## config.mk

```make
export PLATFORM = ihp-sg13g2
export DESIGN_NAME = prefetch_mem_arbiter
export DESIGN_NICKNAME = d
export VERILOG_FILES = /design/src/rtl/prefetch_mem_arbiter.sv
export SDC_FILE = /design/constraint.sdc
export NUM_CORES = 1
export LEC_CHECK = 0
export BUFFER_PORTS_ARGS = -buffer_cell sg13g2_buf_2
export CORE_AREA = 20 20 548 551
export CTS_BUF_LIST = sg13g2_buf_8
export CTS_CLUSTER_DIAMETER = 50
export DETAILED_ROUTE_END_ITERATION = 8
export DIE_AREA = 0 0 568 571
export SLEW_MARGIN = 20
export SYNTH_ARGS = -nofsm -noshare
export SYNTH_HDL_FRONTEND = slang
export SYNTH_SLANG_ARGS = --single-unit
export TNS_END_PERCENT = 20
```

## constraint.sdc

```tcl
create_clock -name clk -period 1.1 [get_ports clk]
set_clock_uncertainty 0.15 [all_clocks]
set_input_delay 0 -clock clk [delete_from_list [all_inputs] [get_ports clk]]
set_output_delay 0 -clock clk [all_outputs]
set_load 0.01 [all_outputs]
```

## src/rtl/prefetch_mem_arbiter.sv

```systemverilog
// Arbitrates the I-cache, D-cache and prefetch fill ports onto one cacheline adapter.
// Define PREFETCH_ARB_RR_EN to round-robin between the i and d demand ports (p stays lowest).
module prefetch_mem_arbiter #(
    parameter int ADDR_W = 32,
    parameter int LINE_W = 256
) (
    input  logic              clk,
    input  logic              rst,
    input  logic              i_read,
    input  logic [ADDR_W-1:0] i_addr,
    output logic              i_resp,
    output logic [LINE_W-1:0] i_rdata,
    input  logic              d_read,
    input  logic              d_write,
    input  logic [ADDR_W-1:0] d_addr,
    input  logic [LINE_W-1:0] d_wdata,
    output logic              d_resp,
    output logic [LINE_W-1:0] d_rdata,
    input  logic              p_read,
    input  logic [ADDR_W-1:0] p_addr,
    output logic              p_resp,
    output logic [LINE_W-1:0] p_rdata,
    output logic              pmem_read,
    output logic              pmem_write,
    output logic [ADDR_W-1:0] pmem_addr,
    output logic [LINE_W-1:0] pmem_wdata,
    input  logic              pmem_resp,
    input  logic [LINE_W-1:0] pmem_rdata
);

    typedef enum logic [1:0] {IDLE, GRANT_I, GRANT_D, GRANT_P} state_e;

    state_e state_q, state_d;
    logic   d_req;

    assign d_req = d_read | d_write;

    // Fill data is broadcast; only the owner's resp pulse qualifies it.
    assign i_rdata = pmem_rdata;
    assign d_rdata = pmem_rdata;
    assign p_rdata = pmem_rdata;

`ifdef PREFETCH_ARB_RR_EN
    // Set when d should win the next i/d contest; cleared state lets i win first.
    logic prio_d_q, prio_d_d;
`endif

    always_comb begin
        state_d    = state_q;
        pmem_read  = 1'b0;
        pmem_write = 1'b0;
        pmem_addr  = '0;
        pmem_wdata = '0;
        i_resp     = 1'b0;
        d_resp     = 1'b0;
        p_resp     = 1'b0;
`ifdef PREFETCH_ARB_RR_EN
        prio_d_d   = prio_d_q;
`endif
        case (state_q)
            IDLE: begin
`ifdef PREFETCH_ARB_RR_EN
                if (d_req && (!i_read || prio_d_q)) begin
                    state_d  = GRANT_D;
                    prio_d_d = 1'b0;
                end else if (i_read) begin
                    state_d  = GRANT_I;
                    prio_d_d = 1'b1;
                end else if (p_read) begin
                    state_d  = GRANT_P;
                end
`else
                if (d_req)       state_d = GRANT_D;
                else if (i_read) state_d = GRANT_I;
                else if (p_read) state_d = GRANT_P;
`endif
            end
            GRANT_I: begin
                pmem_read  = i_read;
                pmem_addr  = i_addr;
                pmem_wdata = d_wdata;
                i_resp     = pmem_resp & ~rst;
                if (pmem_resp) state_d = IDLE;
            end
            GRANT_D: begin
                // Read and write together resolve to a write.
                pmem_read  = d_read & ~d_write;
                pmem_write = d_write;
                pmem_addr  = d_addr;
                pmem_wdata = d_wdata;
                d_resp     = pmem_resp & ~rst;
                if (pmem_resp) state_d = IDLE;
            end
            GRANT_P: begin
                pmem_read  = p_read;
                pmem_addr  = p_addr;
                pmem_wdata = d_wdata;
                p_resp     = pmem_resp & ~rst;
                if (pmem_resp) state_d = IDLE;
            end
            default: state_d = IDLE;
        endcase
    end

    always_ff @(posedge clk) begin
        if (rst) begin
            state_q  <= IDLE;
`ifdef PREFETCH_ARB_RR_EN
            prio_d_q <= 1'b0;
`endif
        end else begin
            state_q  <= state_d;
`ifdef PREFETCH_ARB_RR_EN
            prio_d_q <= prio_d_d;
`endif
        end
    end

endmodule

```

==> impl_metrics.csv, run 1 <==
group,metric,value,unit
clock_tree,clk_pin_slew_worst_paths,0.02,ns
logic_synthesis,yosysWarnings,1,
critical_path,crit_top_cell,"buf_8",
die,start_util,3.77,%
route,dr_total_vias,9064,
sta,rsz0062_at_grt,"true",
place,gp_congestion,0.658,
sta,worst_slew_pin_slew,0.687,ns
clock_tree,cts_buffers,3,
logic_synthesis,syn_area_per_cell,8.79,um2
sta,post-route-period-util,111,%
clock_tree,h-tree-depth,1,
route,wl_per_cell,172,um
final_layout,largest_reg_flops,2,
clock_tree,cts.sinks,2,
sta,setup_viol,123,
grt,grt_first_pass_wirelength,262000,um
final_layout,syn_to_final_growth,71.9,%
logic_synthesis,yosysSeqAreaShare,0.938,%
grt,antenna_found_initial,49,
critical_path,slowest_delay,0.21,ns
sta,setup_ws,-0.118,ns
route,dr.pass1.iters,4,
pwr,total_power,0.00664,W
status,status,"finished, violations left",
pwr,sequentialPowerShare,1.6,%
critical_path,required,0.95,ns
logic_synthesis,yosysTopAreaCellShare,53.4,%
grt,grt_pass1_vias,8847,
pwr,powerDensity,370,nW/um2
clock_tree,clk_latency,0.12,ns
sta,period_minus_slack,1.22,ns
die,core,277000,um2
die,io_pins,1676,
sta,relSlewSlack,72.6,%
grt,overflow,0,
logic_synthesis,netlist_area,10400,um2
die,die_y,571,um
grt,grt_max_degree,9,
sta,whs,-0.0207,ns
final_layout,fillers,21338,
logic_synthesis,synth_cell_type_count,22,
final_layout,ff_latch_area,99.8,um2
grt,grt_use_total,9.08,%
logic_synthesis,synth-seq-cells,2,
place,io_buffers,651,
route,viasPerCell,6.51,
clock_tree,cts-root-buf,"buf_8",
final_layout,drive_gt1_share,61.9,%
place,hpwlAfterDp,218000,um
run,cap_violations,0,
route,drc,0,
route,wl,240000,um
critical_path,cp_max_fo,5,
logic_synthesis,synth_cells,1189,
sta,finalHoldViolations,2,
final_layout,finalNetCount,2002,
place,dpl_cell_area,10700,um2
critical_path,path_cells,"buf_8, nor2b_2, buf_8, buf_8, a22oi_1, inv_1, buf_2",
logic_synthesis,yosys-top-cells-area,"buf_1 53%, nor2b_1 22%, buf_8 7.5%, mux2_1 5.6%, a22oi_1 3.4%",
min_path,hold_path_class,"input port to flop",
final_layout,multi_input_area,3900,um2
critical_path,worstSetupPathType,"flop to primary output",
clock_tree,clockBufferDepth,2,
final_layout,reg_top3,"state_q x2",
pwr,peakVddDrop,0.00232,V
die,n_tap_cell,0,
critical_path,worstPathArrival,1.07,ns
pwr,power_frac_comb,94.5,%
logic_synthesis,ys.flop_type,"dfrbpq_1",
final_layout,top_register,"state_q",
clock_tree,cts_tree,"built",
sta,clock.fmax,821,MHz
logic_synthesis,yosysTopAreaCell,"buf_1",
status,violations,"negative hold slack, negative setup slack",
pwr,power_leakage,16400,nW
pwr,p_sw_share,55.1,%
critical_path,end_kind,"primary output",
critical_path,crit_path_top_delay_cell,"dfrbpq_2",
pwr,power.switching,0.00366,W
sta,drv_fanout,0,
die,die_w,568,um
pwr,p_clk_share,3.9,%
sta,maxSlewViolCount,0,
route,drtIter0Drc,873,
final_layout,fin_area,18000,um2
die,rows,139,
pwr,internal-power,0.00296,W
die,dieArea,324000,um2
route,detail-route-antenna-nets,0,
critical_path,startpoint_type,"flop",
[timing repair]
| action | in CTS | in global routing |
|---|---|---|
| pin swaps | 22 | 11 |
| resized for setup | 233 | 185 |
| hold buffers | 225 | 32 |
| endpoints found under the hold margin | 770 | 95 |
| setup endpoints to repair | 275 | 301 |
| setup buffers | 10 | 9 |
[area by class of cell]
type / count / share of cell area [%]
Multi-Input combinational cell: 341 / 21.7
Sequential cell: 2 / 0.556
Inverter: 35 / 1.11
Clock buffer: 3 / 0.394
Antenna cell: 7 / 0.212
Timing Repair Buffer: 1002 / 75.9
Tie cell: 2 / 0.0808
[synth_stat cells (2+ instances only)]
library cell / n
o21ai_1: 2
buf_1: 768
a22oi_1: 33
inv_1: 35
dfrbpq_1: 2
a21oi_1: 3
mux2_1: 32
nand2_1: 3
and3_1: 2
nor2_1: 2
buf_2: 2
buf_8: 33
nor2b_1: 257
buf_16: 7
[placed cells by master, fill, tap and decap left out]
master	synthesis	routed
dlygate4sd2_1	0	6
a21oi_1	3	3
nor2_2	1	1
buf_8	33	97
tiehi	1	2
nand2_1	3	3
buf_1	768	21
nor4_2	1	1
inv_1	35	30
dfrbpq_1	2	1
a22oi_1	33	33
mux2_1	32	31
antennanp	0	7
nor2_1	2	2
dfrbpq_2	0	1
buf_2	2	533
nand3b_1	1	1
dlygate4sd3_1	0	251
mux2_2	0	1
and2_1	1	1
nor2b_1	257	137
buf_4	0	70
buf_16	7	27
inv_2	0	5
or2_1	1	1
and3_1	2	2
o21ai_1	2	2
nor3_1	1	1
nor2b_2	1	121
[power groups by stage]
| stage | Sequential [W] | Combinational, W | Clock (W) |
|---|---|---|---|
| after floorplan | 0.000109 | 0.00213 | 0 |
| after global placement | 0.000109 | 0.00320 | 0 |
| after detailed placement | 0.000109 | 0.00319 | 0 |
| after CTS | 0.000109 | 0.00567 | 0.000245 |
| after global routing | 0.000110 | 0.00675 | 0.000245 |
| final | 0.000109 | 0.00628 | 0.000257 |
[worst max-delay path: cells and delay by family (launching register included)]
family	cells	cell delay, ns
buffers and inverters	5	0.45
DFF	1	0.21
AOI/OAI and AO/OA	1	0.19
and+or+nand+nor	1	0.09
[metrics by stage]
stage / TNS, ns / hold WS [ns] / setup slack (ns) / std cells / util (%)
finish: -3.23 / -0.0207 / -0.118 / 1392 / 6.48
global route: -35.74 / 0.0134 / -0.236 / 1391 / 6.48
CTS: -18.49 / -0.133 / -0.150 / 1345 / 5.78
detailed placement: -3.03 / -0.150 / -0.134 / 1107 / 3.85
global placement: -2.96 / -0.150 / -0.144 / 1107 / 3.85
floorplan: 0 / -0.0973 / 0.216 / 1190 / -
[layer usage]
layer | GRT usage, % | up-vias | routed length, um
Metal5 | 0.213 | - | 1730
Metal3 | 17.2 | 605 | 125000
Metal2 | 17.8 | 5048 | 104000
Metal1 | - | 3303 | -
Metal4 | 1.14 | 108 | 9330
[final timing paths]
path | startpoint | endpoint | slack [ns] | cells past startpoint
setup / recovery | state_q[0] | pmem_addr[24] | -0.12 | 7
setup reg to reg | state_q[0] | state_q[0] | 0.16 | 4
hold reg to reg | state_q[1] | state_q[1] | 0.26 | 3
hold / removal | pmem_resp | state_q[1] | -0.02 | 4
[cell families (layout without fill, tap and decap cells)]
family | after synthesis | in the layout | synth area share, %
simple gates | 271 | 271 | 23.7
compound gates | 38 | 38 | 3.86
flops | 2 | 2 | 0.938
buf+inv | 845 | 1040 | 65.8
mux | 32 | 32 | 5.56
other cells | 1 | 9 | 0.0695
Note: power is estimated with default switching activity, not from simulation.
==> inputs of run 2 (changes only) <==
- CTS_CLUSTER_DIAMETER: 50 -> not set
- clock period: 1.1 -> 1.2 ns (I/O delays scaled with it)
==> impl_metrics.csv, run 2 (synthesized netlist as in run 1, its figures left out) <==
group,metric,value,unit
final_layout,largest_reg_flops,2,
clock_tree,cts-root-buf,"buf_8",
route,drc,0,
die,rows,139,
route,dr_total_vias,9039,
critical_path,startpoint_type,"flop",
critical_path,end_kind,"primary output",
grt,overflow,0,
sta,rsz0062_at_grt,"true",
clock_tree,clk_latency,0.12,ns
sta,setup_ws,-0.0309,ns
clock_tree,clockBufferDepth,2,
critical_path,crit_top_cell,"buf_8",
final_layout,syn_to_final_growth,51.9,%
pwr,peakVddDrop,0.00281,V
clock_tree,h-tree-depth,1,
place,dpl_cell_area,10700,um2
pwr,power_leakage,16400,nW
sta,relSlewSlack,64.4,%
final_layout,fin_area,15900,um2
sta,drv_fanout,0,
critical_path,worstSetupPathType,"flop to primary output",
die,die_w,568,um
critical_path,slowest_delay,0.18,ns
final_layout,drive_gt1_share,56.2,%
place,hpwlAfterDp,220000,um
critical_path,cp_max_fo,7,
critical_path,worstPathArrival,1.08,ns
final_layout,final_common_cell,"buf_2",
grt,grt_max_degree,9,
run,cap_violations,0,
die,dieArea,324000,um2
final_layout,top_register,"state_q",
sta,tns,-0.0338,ns
critical_path,r2r-end,"state_q[0]",
route,viasPerCell,6.54,
final_layout,finalNetCount,1992,
route,wl,242000,um
final_layout,reg_top3,"state_q x2",
min_path,hold_depth,4,
critical_path,rr_startpoint,"state_q[0]",
min_path,min_to,"state_q[1]",
clock_tree,cts_buffers,3,
die,start_util,3.77,%
die,io_pins,1676,
final_layout,final_cell_mix,"642 x buf_2, 255 x dlygate4sd3_1, 210 x nor2b_1",
status,status,"finished, violations left",
clock_tree,clk_pin_slew_worst_paths,0.02,ns
critical_path,required,1.05,ns
min_path,hp-start,"pmem_resp",
route,dr.pass1.iters,4,
die,n_tap_cell,0,
critical_path,rrSetupSlack,0.17,ns
grt,antenna_found_initial,56,
critical_path,crit_path_top_delay_cell,"dfrbpq_2",
grt,grt_use_total,9.14,%
route,wl_per_cell,175,um
grt,grt_pass1_vias,8845,
clock_tree,cts.sinks,2,
critical_path,r2r_cells,6,
sta,period_minus_slack,1.23,ns
die,core,277000,um2
sta,finalHoldViolations,2,
clock_tree,cts_tree,"built",
grt,grt_first_pass_wirelength,264000,um
sta,setup_viol,2,
sta,whs,-0.0240,ns
route,detail-route-antenna-nets,0,
critical_path,path_cells,"buf_4, buf_8, buf_8, mux2_1, a22oi_1, inv_1, buf_2",
sta,worst_slew_pin_slew,0.893,ns
sta,maxSlewViolCount,0,
min_path,hold_path_class,"input port to flop",
sta,post-route-period-util,103,%
route,drtIter0Drc,949,
final_layout,utilization,5.72,%
sta,clock.fmax,812,MHz
place,io_buffers,651,
status,violations,"negative hold slack, negative setup slack",
place,gp_congestion,0.647,
pwr,powerDensity,346,nW/um2
die,die_y,571,um
==> run 2: cell count changes in the layout (fill, tap and decap cells not counted), moves of 2 or more <==
cell           before  now
nor2b_2           121   48
nor2b_1           137  210
buf_16             27   10
buf_2             533  642
inv_2               5    3
buf_4              70   32
inv_1              30   32
dlygate4sd3_1     251  255
buf_8              97   33
dlygate4sd2_1       6    3
==> run 2: worst max-delay path, delay by kind of cell, from the launching register on <==
family,cells,cell delay (ns)
DFF,1,0.18
muxes,1,0.15
AOI/OAI and AO/OA,1,0.16
buffers and inverters,5,0.45
==> run 2: layer usage <==
layer | global-route usage (%) | wire length [um]
Metal2 | 17.9 | 104000
Metal3 | 17.3 | 127000
Metal5 | 0.214 | 1690
Metal4 | 1.24 | 9230
==> run 2: final cells by class <==
class / count / area [um2]
inverters: 35 / 196
diodes: 8 / 43.5
clock buffers: 3 / 70.8
flip-flops and latches: 2 / 102
multi-input cells: 341 / 3640
repair buffers: 992 / 11800
fillers: 21509 / 261000
tie cells: 2 / 14.5
==> run 2: worst max path at each step <==
| stage | start | slack, ns | depth (start not counted) | endpoint |
|---|---|---|---|---|
| final | state_q[0] | -0.03 | 7 | pmem_addr[23] |
| after CTS | state_q[0] | -0.07 | 10 | pmem_wdata[48] |
| after floorplan | state_q[0] | 0.32 | 6 | state_q[1] |
| after detailed placement | state_q[0] | -0.28 | 10 | pmem_wdata[46] |
| after global placement | state_q[0] | -0.18 | 7 | pmem_wdata[86] |
| after global routing | state_q[0] | -0.1 | 10 | pmem_wdata[50] |
==> run 2: report_power, final <==
group,internal (W),switching (W)
Sequential,0.0000980,0.00000182
Combinational,0.00191,0.00325
Clock,0.000182,0.0000392
==> run 2: timing repair <==
action | CTS | global route
pin swaps | 8 | 7
hold buffers | 224 | 34
endpoints found under the hold margin | 770 | 100
resized for setup | 71 | 81
setup buffers | 3 | 2
endpoints found under the setup margin | 250 | 180
==> run 2: stage by stage <==
stage | worst slack [ns] | power, W | instances
finish | -0.0309 | 0.00549 | 1383
global placement | -0.179 | 0.00305 | 1108
global route | -0.0999 | 0.00591 | 1383
floorplan | 0.316 | 0.00205 | 1190
CTS | -0.0656 | 0.00521 | 1340
detailed placement | -0.278 | 0.00305 | 1111
==> inputs of run 3 (changes only) <==
- PLACE_DENSITY_LB_ADDON: not set -> 0.08
- SKIP_CTS_REPAIR_TIMING: not set -> 1
==> impl_metrics.csv, run 3 (synthesized netlist as in run 1, its figures left out) <==
group,metric,value,unit
pwr,internal-power,0.00232,W
critical_path,rrSetupSlack,0.11,ns
route,drc,0,
pwr,total_power,0.00473,W
die,die_y,571,um
clock_tree,cts_tree,"built",
sta,whs,-0.150,ns
critical_path,rr_startpoint,"state_q[0]",
critical_path,endpoint,"pmem_addr[6]",
route,detail-route-antenna-nets,0,
route,route.metal4.wl,817,um
critical_path,worstPathArrival,1.05,ns
sta,worst_slew_pin_slew,0.434,ns
critical_path,crit_top_cell,"buf_8",
sta,rsz0062_at_grt,"true",
clock_tree,cts.sinks,2,
critical_path,crit_buf_inv,5,
grt,grt_use_total,5.26,%
pwr,peakVddDrop,0.00230,V
pwr,p_clk_share,5.0,%
sta,period_minus_slack,1.20,ns
sta,finalHoldViolations,98,
sta,relSlewSlack,82.7,%
clock_tree,cts-root-buf,"buf_8",
critical_path,cp_max_fo,8,
clock_tree,h-tree-depth,1,
status,status,"finished, violations left",
sta,clock.fmax,832,MHz
critical_path,r2r_cells,8,
critical_path,r2r-end,"state_q[1]",
run,cap_violations,0,
final_layout,largest_reg_flops,2,
route,wl,152000,um
pwr,sequentialPowerShare,2.1,%
final_layout,reg_top3,"state_q x2",
place,place_inst,1108,
grt,antenna_found_initial,30,
critical_path,critical_path_depth,7,
final_layout,finalNonFillerCells,1341,
critical_path,crit_start,"state_q[0]",
die,start_util,3.77,%
place,gp_congestion,0.528,
critical_path,startpoint_type,"flop",
status,violations,"negative hold slack, negative setup slack",
pwr,power_leakage,16400,nW
final_layout,final_cell_mix,"598 x buf_2, 224 x dlygate4sd3_1, 207 x nor2b_1",
sta,maxSlewViolCount,0,
die,rows,139,
die,die_w,568,um
grt,grt_pass1_vias,7453,
sta,setup_ws,-0.00198,ns
final_layout,syn_to_final_growth,52.6,%
clock_tree,clk_latency,0.12,ns
sta,setup_viol,1,
final_layout,finalNetCount,1957,
clock_tree,clk_pin_slew_worst_paths,0.02,ns
sta,drv_fanout,0,
final_layout,top_register,"state_q",
die,core,277000,um2
route,dr_total_vias,7794,
critical_path,required,1.05,ns
final_layout,final_common_cell,"buf_2",
sta,post-route-period-util,100,%
min_path,hold_path_class,"input port to primary output",
pwr,powerDensity,297,nW/um2
route,dr.pass1.iters,4,
clock_tree,cts_buffers,3,
route,viasPerCell,5.81,
route,drtIter0Drc,446,
pwr,power_frac_comb,92.9,%
grt,grt_first_pass_wirelength,158000,um
critical_path,crit_family,"buffers and inverters",
critical_path,path_cells,"buf_8, buf_8, buf_8, mux2_1, a22oi_1, inv_1, buf_8",
route,drt-metal2-wl,61400,um
critical_path,crit_path_top_delay_cell,"dfrbpq_2",
die,dieArea,324000,um2
grt,overflow,0,
pwr,power.switching,0.00239,W
critical_path,worstSetupPathType,"flop to primary output",
final_layout,drive_gt1_share,58.6,%
die,io_pins,1676,
grt,grt_max_degree,9,
route,wl_per_cell,113,um
critical_path,slowest_delay,0.19,ns
critical_path,end_kind,"primary output",
clock_tree,clockBufferDepth,2,
pwr,p_sw_share,50.5,%
die,n_tap_cell,0,
route,metal3WireLength,83700,um
place,hpwlAfterDp,135000,um
place,io_buffers,651,
run 3: changes by cell type in the layout (fill, tap and decap cells not counted), sizes merged:
cell / delta
buf: -1
antennanp: -7
dlygate4sd2: -3
dlygate4sd3: -31
run 3: routing by layer:
layer	track usage, %	up-vias	share of wire [%]
Metal5	0.535	-	4.0
Metal4	0.266	177	0.54
Metal3	11.2	316	55
Metal2	8.74	4158	40
Metal1	-	3143	-
run 3: worst min-delay path by stage:
stage / end / slack (ns) / depth (start not counted) / startpoint
after global placement: d_rdata[100] / -0.15 / 0 / pmem_rdata[100]
after CTS: d_rdata[100] / -0.15 / 0 / pmem_rdata[100]
after detailed placement: d_rdata[100] / -0.15 / 0 / pmem_rdata[100]
final: p_rdata[114] / -0.15 / 0 / pmem_rdata[114]
after floorplan: state_q[0] / -0.1 / 1 / rst
after global routing: p_rdata[102] / -0.15 / 0 / pmem_rdata[102]
run 3: metrics by stage:
stage	util [%]	worst slack, ns	setup TNS (ns)	area (um2)	hold WS, ns
final	5.75	-0.00198	-0.00198	15900	-0.150
after CTS	3.87	-0.452	-15.87	10700	-0.150
after floorplan	-	0.316	0	10500	-0.0973
after global routing	5.75	-0.123	-10.04	15900	-0.146
after detailed placement	3.85	-0.301	-2.39	10700	-0.150
after global placement	3.84	-0.274	-2.76	10600	-0.150
run 3: final cells by class:
class | count | area (um2)
fill | 21588 | 261000
clock buffer | 3 | 70.8
inverter | 35 | 203
tie | 2 | 14.5
multi-input combinational | 341 | 3660
antenna | 1 | 5.44
timing repair buffer | 957 | 11900
sequential | 2 | 99.8
run 3: worst register-to-register path, stage delays in order (launching register included):
cell	delay [ns]
dfrbpq_2	0.19
nor2_2	0.12
buf_1	0.10
buf_1	0.06
buf_1	0.06
buf_2	0.07
buf_8	0.07
o21ai_1	0.06
a21oi_2	0.08
run 3: power by group through the flow:
| stage | logic, W | registers [W] | clock network (W) |
|---|---|---|---|
| floorplan | 0.00195 | 0.0000998 | 0 |
| global placement | 0.00293 | 0.0000993 | 0 |
| detailed placement | 0.00289 | 0.0000988 | 0 |
| CTS | 0.00290 | 0.0000983 | 0.000222 |
| global route | 0.00474 | 0.0000998 | 0.000229 |
| finish | 0.00439 | 0.0000992 | 0.000237 |
